[src/rtl/seq_detector_param_pkg.sv]
// Shared helpers for the parametrised serial pattern detector.
// All functions are evaluated at elaboration time to build constant tables.
package seq_det_pkg;

    function automatic int state_w(int pat_w);
        return $clog2(pat_w + 1);
    endfunction

    // Longest suffix of (first s pattern bits + b) that is a pattern prefix.
    function automatic int next_state(logic [31:0] pattern, int pat_w,
                                      int s, logic b);
        int   res;
        int   lim;
        int   pos;
        logic ok;
        logic c;
        res = 0;
        lim = (s + 1 > pat_w) ? pat_w : s + 1;
        for (int k = 1; k <= lim; k++) begin
            ok = 1'b1;
            for (int j = 0; j < k; j++) begin
                pos = s + 1 - k + j;
                c   = (pos == s) ? b : pattern[pat_w-1-pos];
                if (c != pattern[pat_w-1-j]) ok = 1'b0;
            end
            if (ok) res = k;
        end
        return res;
    endfunction

    function automatic int fail_state(logic [31:0] pattern, int pat_w);
        int   res;
        logic ok;
        res = 0;
        for (int k = 1; k < pat_w; k++) begin
            ok = 1'b1;
            for (int j = 0; j < k; j++) begin
                if (pattern[k-1-j] != pattern[pat_w-1-j]) ok = 1'b0;
            end
            if (ok) res = k;
        end
        return res;
    endfunction

endpackage

[src/rtl/seq_detector_param_if.sv]
// Serial stream, counter control and detector outputs.
interface seq_detector_param_if #(
    parameter int CNT_W = 8
);
    logic             in_valid;
    logic             din;
    logic             cnt_clr;
    logic             match;
    logic [CNT_W-1:0] match_cnt;
    logic             cnt_sat;

    modport master (
        output in_valid, din, cnt_clr,
        input  match, match_cnt, cnt_sat
    );

    modport slave (
        input  in_valid, din, cnt_clr,
        output match, match_cnt, cnt_sat
    );
endinterface

[src/rtl/seq_detector_param_sat_counter.sv]
// Saturating event counter; a clear that coincides with an event yields 1.
module sat_counter #(
    parameter int W = 8
) (
    input  logic         clk,
    input  logic         rst,
    input  logic         inc,
    input  logic         clr,
    output logic [W-1:0] count,
    output logic         sat
);
    logic [W-1:0] count_q;
    logic [W-1:0] count_d;

    assign sat   = &count_q;
    assign count = count_q;

    always_comb begin
        count_d = count_q;
        if (clr) begin
            count_d = inc ? W'(1) : '0;
        end else if (inc && !sat) begin
            count_d = count_q + W'(1);
        end
    end

    always_ff @(posedge clk or posedge rst) begin
        if (rst) count_q <= '0;
        else     count_q <= count_d;
    end
endmodule

[src/rtl/seq_detector_param.sv]
// KMP-style serial pattern detector with Moore/Mealy timing,
// optional overlap and a saturating match counter.
module seq_detector_param
    import seq_det_pkg::*;
#(
    parameter int               PAT_W   = 4,
    parameter logic [PAT_W-1:0] PATTERN = 4'b1101,
    parameter bit               OVERLAP = 1'b1,
    parameter bit               MOORE   = 1'b1,
    parameter int               CNT_W   = 8
) (
    input logic                 clk,
    input logic                 rst,
    seq_detector_param_if.slave bus
);
    localparam int SW = state_w(PAT_W);
    localparam int NS = 1 << SW;
    localparam logic [SW-1:0] S_FULL = SW'(PAT_W);
    localparam logic [SW-1:0] S_FAIL = SW'(fail_state(32'(PATTERN), PAT_W));
    localparam logic [SW-1:0] S_POST = OVERLAP ? S_FAIL : '0;

    logic [SW-1:0] nxt_tbl [NS][2];

    for (genvar s = 0; s < NS; s++) begin : g_s
        for (genvar b = 0; b < 2; b++) begin : g_b
            if (s < PAT_W) begin : g_v
                assign nxt_tbl[s][b] =
                    SW'(next_state(32'(PATTERN), PAT_W, s, 1'(b)));
            end else begin : g_z
                assign nxt_tbl[s][b] = '0;
            end
        end
    end

    logic [SW-1:0] s_q;
    logic [SW-1:0] s_d;
    logic [SW-1:0] base;
    logic [SW-1:0] nxt;
    logic          match_q;
    logic          match_d;
    logic          hit;

    always_comb begin
        base = s_q;
        // Moore parks in the full state; resume from the post-match state.
        if (MOORE && s_q == S_FULL) base = S_POST;
        nxt     = nxt_tbl[base][bus.din];
        hit     = bus.in_valid && (nxt == S_FULL);
        s_d     = s_q;
        match_d = match_q;
        if (bus.in_valid) begin
            s_d     = (!MOORE && hit) ? S_POST : nxt;
            match_d = hit;
        end
    end

    always_ff @(posedge clk or posedge rst) begin
        if (rst) begin
            s_q     <= '0;
            match_q <= 1'b0;
        end else begin
            s_q     <= s_d;
            match_q <= match_d;
        end
    end

    if (MOORE) begin : g_moore
        assign bus.match = match_q;
    end else begin : g_mealy
        assign bus.match = hit && !rst;
    end

    sat_counter #(.W(CNT_W)) u_cnt (
        .clk   (clk),
        .rst   (rst),
        .inc   (hit),
        .clr   (bus.cnt_clr),
        .count (bus.match_cnt),
        .sat   (bus.cnt_sat)
    );
endmodule

[src/flat_wrapper.sv]
// flat-port wrapper written by rule: the top's interface ports become plain ports
module seq_detector_param_flat import seq_det_pkg::*;
#(
    parameter int               PAT_W   = 4,
    parameter logic [PAT_W-1:0] PATTERN = 4'b1101,
    parameter bit               OVERLAP = 1'b1,
    parameter bit               MOORE   = 1'b1,
    parameter int               CNT_W   = 8
)
  (clk, rst, bus_in_valid, bus_din, bus_cnt_clr, bus_match, bus_match_cnt, bus_cnt_sat);
  seq_detector_param_if #(.CNT_W(CNT_W)) bus_i ();
  input logic clk;
  input logic rst;
  input wire logic [$bits(bus_i.in_valid)-1:0] bus_in_valid;
  input wire logic [$bits(bus_i.din)-1:0] bus_din;
  input wire logic [$bits(bus_i.cnt_clr)-1:0] bus_cnt_clr;
  output wire logic [$bits(bus_i.match)-1:0] bus_match;
  output wire logic [$bits(bus_i.match_cnt)-1:0] bus_match_cnt;
  output wire logic [$bits(bus_i.cnt_sat)-1:0] bus_cnt_sat;
  assign bus_i.in_valid = bus_in_valid;
  assign bus_i.din = bus_din;
  assign bus_i.cnt_clr = bus_cnt_clr;
  assign bus_match = bus_i.match;
  assign bus_match_cnt = bus_i.match_cnt;
  assign bus_cnt_sat = bus_i.cnt_sat;
  seq_detector_param #(.PAT_W(PAT_W), .PATTERN(PATTERN), .OVERLAP(OVERLAP), .MOORE(MOORE), .CNT_W(CNT_W)) u_core (.clk(clk), .rst(rst), .bus(bus_i));
endmodule
[config.mk]
export PLATFORM = asap7
export DESIGN_NAME = seq_detector_param_flat
export DESIGN_NICKNAME = d
export VERILOG_FILES = /design/src/rtl/seq_detector_param_pkg.sv /design/src/rtl/seq_detector_param_if.sv /design/src/rtl/seq_detector_param_sat_counter.sv /design/src/rtl/seq_detector_param.sv /design/src/flat_wrapper.sv
export SDC_FILE = /design/constraint.sdc
export NUM_CORES = 1
export LEC_CHECK = 0
export BUFFER_PORTS_ARGS = -buffer_cell BUFx2_ASAP7_75t_R
export CORE_MARGIN = 2
export CORE_UTILIZATION = 50
export CORNER = BC
export CTS_CLUSTER_DIAMETER = 25
export DETAILED_ROUTE_END_ITERATION = 6
export PLACE_DENSITY = 0.75
export SLEW_MARGIN = 10
export SYNTH_ARGS = -nofsm -noshare
export SYNTH_HDL_FRONTEND = slang
export SYNTH_HIERARCHICAL = 1
export SYNTH_MINIMUM_KEEP_SIZE = 0
export SYNTH_SLANG_ARGS = --single-unit
[constraint.sdc]
# times in ps, capacitances in fF
create_clock -name clk -period 215 [get_ports clk]
set_input_delay 32.25 -clock clk [delete_from_list [all_inputs] [get_ports clk]]
set_output_delay 32.25 -clock clk [all_outputs]
set_load 0.5 [all_outputs]
After elaboration in Yosys (flattened, before gate mapping)
Memories as Yosys holds them, arrays and structs flattened.
Cells that the tools add are included.
W data, S select, Z words.
{"block": "word_totals", "mem_bits_ro": 48, "ram_bits": 0, "regBits": 12, "latch_bits": 0, "out_inout_bits": 10, "mem_count": 1}
{"memory": "(no name shown)", "depth": 8, "word_bits": 6, "rd": 1, "rd_clocked_by_memory_dff": 0, "wr": 0, "line_no": "seq_detector_param.sv:47", "source": "nxt = nxt_tbl[base][bus.din];"}
{"block": "classes", "n_shift": 0, "mul": 0, "mux": 9, "n_bitwise": 2, "magnitude_cmp": 2, "n_div": 0, "eq_ne": 2, "addsub": 1, "reduce_logical": 5}
{"op": "$mux W8", "n": 2}
{"op": "$mux W3", "n": 4}
{"op": "$mux W6", "n": 2}
{"op": "$add A8 B1 Y8 const B", "n": 1}
{"op": "$reduce_and A8 Y1", "n": 1}
{"op": "$eq A3 B3 Y1 const B", "n": 2}
{"op": "$ge A4 B4 Y1 const B", "n": 1}
{"op": "$not A3 Y4", "n": 1}
{"op": "$ge A2 B2 Y1 const B", "n": 1}
{"op": "$logic_and A1 B1 Y1", "n": 2}
{"op": "$not A1 Y2", "n": 1}
{"op": "$reduce_bool A2 Y1", "n": 1}
{"op": "$logic_not A1 Y1", "n": 1}
{"op": "$mux W1", "n": 1}

Depth between registers and ports, before layout
Gate-level depths: netlist of the first run.
{"block": "logic_depth", "depth_word": 14, "ltp_mapped": 7, "depth_no_buf": 7}

Hierarchy
Netlist of the first run, hierarchy kept.
{"module": "sat_counter", "n_inst": 1, "area_each_um2": 6.211, "seq_area_each_um2": 3.033, "cells_per_inst": 44}
{"module": "seq_detector_param", "n_inst": 1, "area_each_um2": 3.135, "seq_area_each_um2": 1.516, "cells_per_inst": 22}

Least setup slack after synthesis of the first run
OpenSTA, ideal clock, no wires.
{"block": "synth_timing", "kind": "reg-to-reg", "startpoint": "register u_core.s_q[2]", "endpoint": "register u_core.u_cnt.count_q[4], in the netlist u_core/u_cnt/count[4]", "setup_slack_ps": 11.5, "stages_incl_launch_ff": 8, "arrival_ps": 188.3, "path_cell_list": "DFFASRHQNx1 > NAND2x1 > OR4x2 > INVx2 > INVx1 > OR4x2 > OR4x1 > OAI21x1"}
{"block": "synth_via", "elab_chain_cells": 13}
{"element": "start, declared", "line_no": "seq_detector_param.sv:35", "source": "logic [SW-1:0] s_q;"}
{"element": "start signal, assigned", "line_no": "seq_detector_param.sv:59", "source": "s_q <= '0;"}
{"element": "start signal, assigned", "line_no": "seq_detector_param.sv:62", "source": "s_q <= s_d;"}
{"element": "$eq A3 B3 Y1", "line_no": "seq_detector_param.sv:46", "source": "if (MOORE && s_q == S_FULL) base = S_POST;"}
{"element": "$mux W3 *", "line_no": "seq_detector_param.sv:46"}
{"element": "$not A3 Y4 (implied by the code) *", "line_no": "seq_detector_param.sv:47"}
{"element": "$mem_v2 Z8 W6 *"}
{"element": "$mux W6 (implied by the code) * (2 in series)", "line_no": "seq_detector_param.sv:47"}
{"element": "$mux W3 (implied by the code) * (3 in series)", "line_no": "seq_detector_param.sv:47"}
{"element": "$eq A3 B3 Y1 *", "line_no": "seq_detector_param.sv:48", "source": "hit = bus.in_valid && (nxt == S_FULL);"}
{"element": "$logic_and A1 B1 Y1 *", "line_no": "seq_detector_param.sv:48"}
{"element": "via u_core.hit", "line_no": "seq_detector_param.sv:41", "source": "logic hit;"}
{"element": "$logic_and A1 B1 Y1 *", "line_no": "seq_detector_param_sat_counter.sv:22", "source": "end else if (inc && !sat) begin"}
{"element": "$reduce_bool A2 Y1 (no line) *"}
{"element": "end signal, assigned", "line_no": "seq_detector_param_sat_counter.sv:29", "source": "else count_q <= count_d;"}
{"element": "end, declared", "line_no": "seq_detector_param_sat_counter.sv:12", "source": "logic [W-1:0] count_q;"}
The timed path passes the listed nets; every way through them passes the cells marked *. The select of a mux whose other input is x is not followed.
A chain may end at the register's enable or synchronous reset.

Worst setup path in the final report of the first run
{"block": "layout_timing", "startpoint": "register u_core.s_q[1]", "endpoint": "register u_core.u_cnt.count_q[4], in the netlist u_core/u_cnt/count[4]"}
Same word-level chain as after synthesis.

==> results by group, run 1 <==
Setup path
  • Crit Path Max Fanout: 4
  • CP Class: flip-flop to flip-flop
  • Flop-to-flop setup slack: 14 ps
  • R2R depth: 6
  • CP Launch Type: flip-flop
  • Critical path arrival: 219 ps
  • Worst setup endpoint: u_core/u_cnt/count[4]
  • Worst r2r src: u_core/s_q[1]
  • Worst setup EP type: flip-flop
  • Worst Path Required: 233 ps
  • Worst r2r dst: u_core/u_cnt/count[4]
  • Worst Setup SP: u_core/s_q[1]

Drt
  • Highest routed metal layer: M5
  • Routed wl M3: 76 um
  • WL per Instance: 1.33 um
  • First drt pass iteration count: 2
  • M2 WL: 65 um
  • Detail Route Antenna Nets: 0
  • Total wire length: 167 um
  • Wire length on M4: 17 um
  • DR vias: 671
  • Number of vias per cell: 5.33
  • Drt drc: 0
  • Starting DRT DRC Count: 19

Placed design
  • Input/output buffers: 14
  • Routability cong.: 0.507
  • Pre-CTS WS: 13.4 ps
  • DP HPWL: 143 um

GRT
  • First-pass GRT wire length: 275 um
  • Number of global-route vias before repair: 617
  • Largest net degree at the start of global routing: 9
  • All-layer global routing usage: 0.0311
  • Total gr overflow: 0

Synthesis
  • Syn_area_per_cell: 0.142 sq um
  • Synthesis Warnings: 34
  • Cells after Synth: 66
  • Async S/R FF share, synth: 1.00
  • Post-synthesis cell type count: 24
  • FF+latch count, synth: 12
  • Post-synthesis sequential area ratio: 0.487
  • Synthesized area: 9.35 sq um
  • Synth Flop Type: DFFASRHQNx1

Clocking
  • Total CTS buffers: 3
  • Total setup buffers inserted after CTS: 0
  • CTS tree: done
  • CTS Hold Bufs: 0
  • Clock root cell: BUFx2
  • CTS resizes: 0
  • Clock buffer depth: 2
  • CTS sink cnt: 12
  • CTS H-tree lvls: 1
  • Worst-Skew Late Latency: 30 ps
  • Clk slew on worst S/H paths: 17 ps

Floorplanning
  • Ports: 15
  • Die Span X: 8.32 um
  • Site Rows: 15
  • Starting Density: 0.541
  • Area of the core: 17.3 sq um
  • Die height: 8.32 um
  • Die area: 69.3 sq um

Power and ir drop
  • LEAKAGE: 5.65 nW
  • PwrDens: 16,200 mW/mm^2
  • Peak VDD IR: 5.24 mV

Status
  • Status: finished, final reports clean

Timing
  • Hold slack: 2.32 ps
  • Setup TNS: 0 ps
  • Slew margin rel.: 0.849
  • Fin crit share: 0.935
  • Final setup viols: 0
  • Min cycle time layout: 201 ps
  • Fin. max-slew vios: 0
  • Setup slack after layout: 14.0 ps
  • Clock skew: 1.66 ps
  • Final Hold Vio Count: 0
  • Max Clock Freq: 4.97 GHz
  • Worst Tran Pin Value: 48.3 ps
  • RSZ-0062 raised after global routing: no

Layout
  • Share of cells above drive strength 1: 0.365
  • Area growth syn-to-layout: 31.0%
  • Final nets: 102
  • Diodes inserted: 0
  • Number of fill cells: 98

Job
  • MaxCap Viol Count: 0

Hold path
  • HP Class: primary input to asynchronous set/reset pin
Yosys cell counts, types with 2 or more instances:
| library cell | n | share of area |
|---|---|---|
| DFFASRHQNx1 | 12 | 0.49 |
| AND4x1 | 2 | 0.022 |
| OR4x2 | 2 | 0.025 |
| AO21x1 | 2 | 0.019 |
| NAND2x1 | 3 | 0.028 |
| AOI21x1 | 2 | 0.025 |
| OAI21x1 | 4 | 0.050 |
| TIEHIx1 | 2 | 0.0094 |
| OR2x2 | 2 | 0.019 |
| INVx2 | 2 | 0.012 |
| INVx1 | 15 | 0.070 |
| OA211x2 | 4 | 0.050 |
| OR3x1 | 2 | 0.019 |
| AO21x2 | 2 | 0.022 |
per-layer routing:
layer,vias to the layer above,global-route usage
M6,0,0
M5,0,0.0140
M7,-,0
M3,31,0.0526
M4,10,0.0168
M2,370,0.0702
M1,260,-
worst min-delay path by stage:
stage	to	cells after the start
after floorplan	u_core/u_cnt/count[7]	1
after global placement	u_core/bus.match	1
after detailed placement	u_core/bus.match	1
after CTS	u_core/s_q[1]	2
after global routing	u_core/s_q[0]	2
final	u_core/s_q[2]	2
worst max-delay path, stage by stage, from the launching register on:
cell,delay [ps]
DFFASRHQNx1,54
OR4x2,42
INVx2,8
INVx1,9
OR4x2,38
OR4x1,31
OAI21x1,6
cells by family (layout without fill, tap and decap cells):
family                    count (synthesis)  in the layout  synth area share
buffers and inverters                    17             37            0.0827
AOI/OAI and AO/OA                        16             16             0.195
and+or+nand+nor                          16             16             0.172
DFF                                      12             12             0.487
xor gates and xnor gates                  3              3            0.0546
other                                     2             12           0.00936
power breakdown:
group,leakage [nW],switching [mW],internal [mW],total (mW)
registers,1.22,0.00927,0.0661,0.0754
clock network,0.283,0.0283,0.0395,0.0679
logic,4.14,0.0243,0.0308,0.0551
total,5.65,0.0619,0.136,0.198
sequential cells by signal, indices dropped and copies added (netlist names):
signal and cells:
u_core/s_q 3, u_core/bus.match 1, u_core/u_cnt/count 8
layout by cell type (no fill, tap or decap), drive strengths merged:
master,n
OA21,1
AND4,2
DFFASRHQN,12
INV,17
BUF,20
AO21,4
OR3,2
OR5,1
NOR3,1
NOR2,1
OA211,4
OR4,3
XOR2,1
AND2,1
OR2,2
OAI21,4
XNOR2,2
TIEHI,12
AOI211,1
AOI21,2
NAND2,3
layout make-up:
cell class,count,area [sq um],share of cell area
Clock buffer,4,0.394,0.0321
Inverter,17,0.773,0.0631
Multi-Input combinational cell,35,3.94,0.321
Sequential cell,12,4.55,0.371
Tap cell,30,0.875,0.0714
Tie cell,12,0.525,0.0429
Timing Repair Buffer,16,1.20,0.0976
metrics by stage:
step	area [sq um]	util	total power, mW	std cells
2_1_floorplan	9.78	-	0.116	76
3_3_place_gp	11.9	0.686	0.132	122
5_1_grt	12.2	0.709	0.205	126
3_5_place_dp	11.9	0.686	0.132	122
4_1_cts	12.2	0.709	0.199	126
6_report	12.2	0.709	0.198	126
Power figures use the tool's default switching activity.
==> inputs of run 2 (changes only) <==
- clock period: 215 -> 230 ps (I/O delays scaled with it)
==> run 2 against run 1 <==
Worst setup slack improved by 16 ps. Count of clock-buffer cells in the layout did not move. Design area did not move. Via count down 0.75%. Flip-flop and latch count did not move. Critical endpoint unchanged. Global-route usage hardly changed. Largest cell class unchanged.
==> results by group, run 2 (synthesis gave the netlist of run 1 again) <==
Status
  • Status: finished, final reports clean

Clocking
  • Total CTS buffers: 3
  • CTS resizes: 0
  • CTS H-tree lvls: 1
  • Clock root cell: BUFx2
  • CTS sink cnt: 12
  • Total setup buffers inserted after CTS: 0
  • Clock buffer depth: 2
  • Worst-Skew Late Latency: 30 ps
  • CTS tree: done
  • CTS Hold Bufs: 0
  • Clk slew on worst S/H paths: 16 ps

Placed design
  • Input/output buffers: 14
  • Dpl cells: 122
  • DP HPWL: 145 um
  • Routability cong.: 0.496

Drt
  • Starting DRT DRC Count: 26
  • Drt drc: 0
  • Routed wl M3: 74 um
  • Detail Route Antenna Nets: 0
  • WL per Instance: 1.35 um
  • Wire length on M4: 21 um
  • Number of vias per cell: 5.29
  • Total wire length: 170 um
  • First drt pass iteration count: 2
  • M2 WL: 64 um
  • DR vias: 666

Setup path
  • CP Launch Type: flip-flop
  • CP bufs+invs: 2
  • Worst path top cell family by delay: simple AND/OR/NAND/NOR gates
  • Worst-path cell chain: OR4x2 -> INVx2 -> INVx1 -> OR4x2 -> OR4x1 -> OAI21x1
  • Critical path arrival: 218 ps
  • CP dominant cell by count: OR4x2
  • Crit Path Max Fanout: 4
  • Max stage delay on crit path: 53 ps
  • Worst setup EP type: flip-flop
  • Worst Path Required: 248 ps
  • CP Class: flip-flop to flip-flop
  • Slowest stage cell, crit path: DFFASRHQNx1

Layout
  • Most common cell after layout, fill and taps aside: BUFx2
  • Finished Layout Cells: 126
  • Final nets: 102
  • Max reg flops: 8
  • Final core occ: 0.709
  • Share of cells above drive strength 1: 0.365
  • Diodes inserted: 0
  • Area growth syn-to-layout: 31.0%
  • Most frequent cells in the layout: 17 x BUFx2, 15 x INVx1, 12 x DFFASRHQNx1, 12 x TIEHIx1

Timing
  • Setup TNS: 0 ps
  • Fin. max-slew vios: 0
  • Clock skew: 1.97 ps
  • Max Clock Freq: 5.00 GHz
  • Final Hold Vio Count: 0
  • Hold slack: 4.95 ps
  • Slew margin rel.: 0.849
  • Final setup viols: 0
  • Worst Tran Pin Value: 48.4 ps
  • RSZ-0062 raised after global routing: no
  • Fin crit share: 0.870
  • Min cycle time layout: 200 ps

Floorplanning
  • Die Span X: 8.32 um
  • Site Rows: 15
  • Die height: 8.32 um
  • Area of the core: 17.3 sq um
  • Ports: 15
  • Starting Density: 0.541
  • Die area: 69.3 sq um

Power and ir drop
  • LEAKAGE: 5.65 nW
  • Power Total: 0.187 mW
  • PwrDens: 15,200 mW/mm^2
  • Peak VDD IR: 6.37 mV

GRT
  • Total gr overflow: 0
  • Number of global-route vias before repair: 636
  • All-layer global routing usage: 0.0316
  • First-pass GRT wire length: 279 um
  • Largest net degree at the start of global routing: 9

Hold path
  • HP Class: primary input to asynchronous set/reset pin

Job
  • MaxCap Viol Count: 0
[run 2: worst paths after layout]
kind | endpoint | start | cells past startpoint | slack [ps]
min reg2reg | u_core/bus.match | u_core/bus.match | 1 | 40
min | u_core/s_q[0] | rst | 2 | 5
max | u_core/u_cnt/count[4] | u_core/s_q[1] | 6 | 30
max reg2reg | u_core/u_cnt/count[4] | u_core/s_q[1] | 6 | 30
min in group clk | u_core/u_cnt/count[7] | bus_cnt_clr | 2 | 14
max in group asynchronous | u_core/u_cnt/count[4] | rst | 2 | 206
[run 2: metrics by stage]
step,area (sq um),setup slack (ps)
after global routing,12.2,26.0
final,12.2,29.8
after CTS,12.2,30.3
after detailed placement,11.9,27.1
after floorplan,9.78,26.5
after global placement,11.9,27.8
[run 2: area by class of cell]
cell class	count	area [sq um]
Tie cell	12	0.525
Multi-Input combinational cell	35	3.94
Fill cell	90	5.03
Timing Repair Buffer	16	1.20
Sequential cell	12	4.55
Tap cell	30	0.875
Inverter	17	0.773
Clock buffer	4	0.394
[run 2: metal layers]
| metal | vias up | share of wire | GRT usage |
|---|---|---|---|
| M4 | 10 | 0.12 | 0.0174 |
| M6 | 0 | 0 | 0 |
| M2 | 358 | 0.38 | 0.0708 |
| M7 | - | 0 | 0 |
| M3 | 39 | 0.44 | 0.0535 |
| M5 | 0 | 0.053 | 0.0140 |
| M1 | 259 | - | - |
[run 2: power by group]
| part | leakage, nW | internal, mW | switching [mW] |
|---|---|---|---|
| combinational | 4.14 | 0.0288 | 0.0240 |
| clock | 0.283 | 0.0370 | 0.0268 |
| sequential | 1.22 | 0.0618 | 0.00836 |
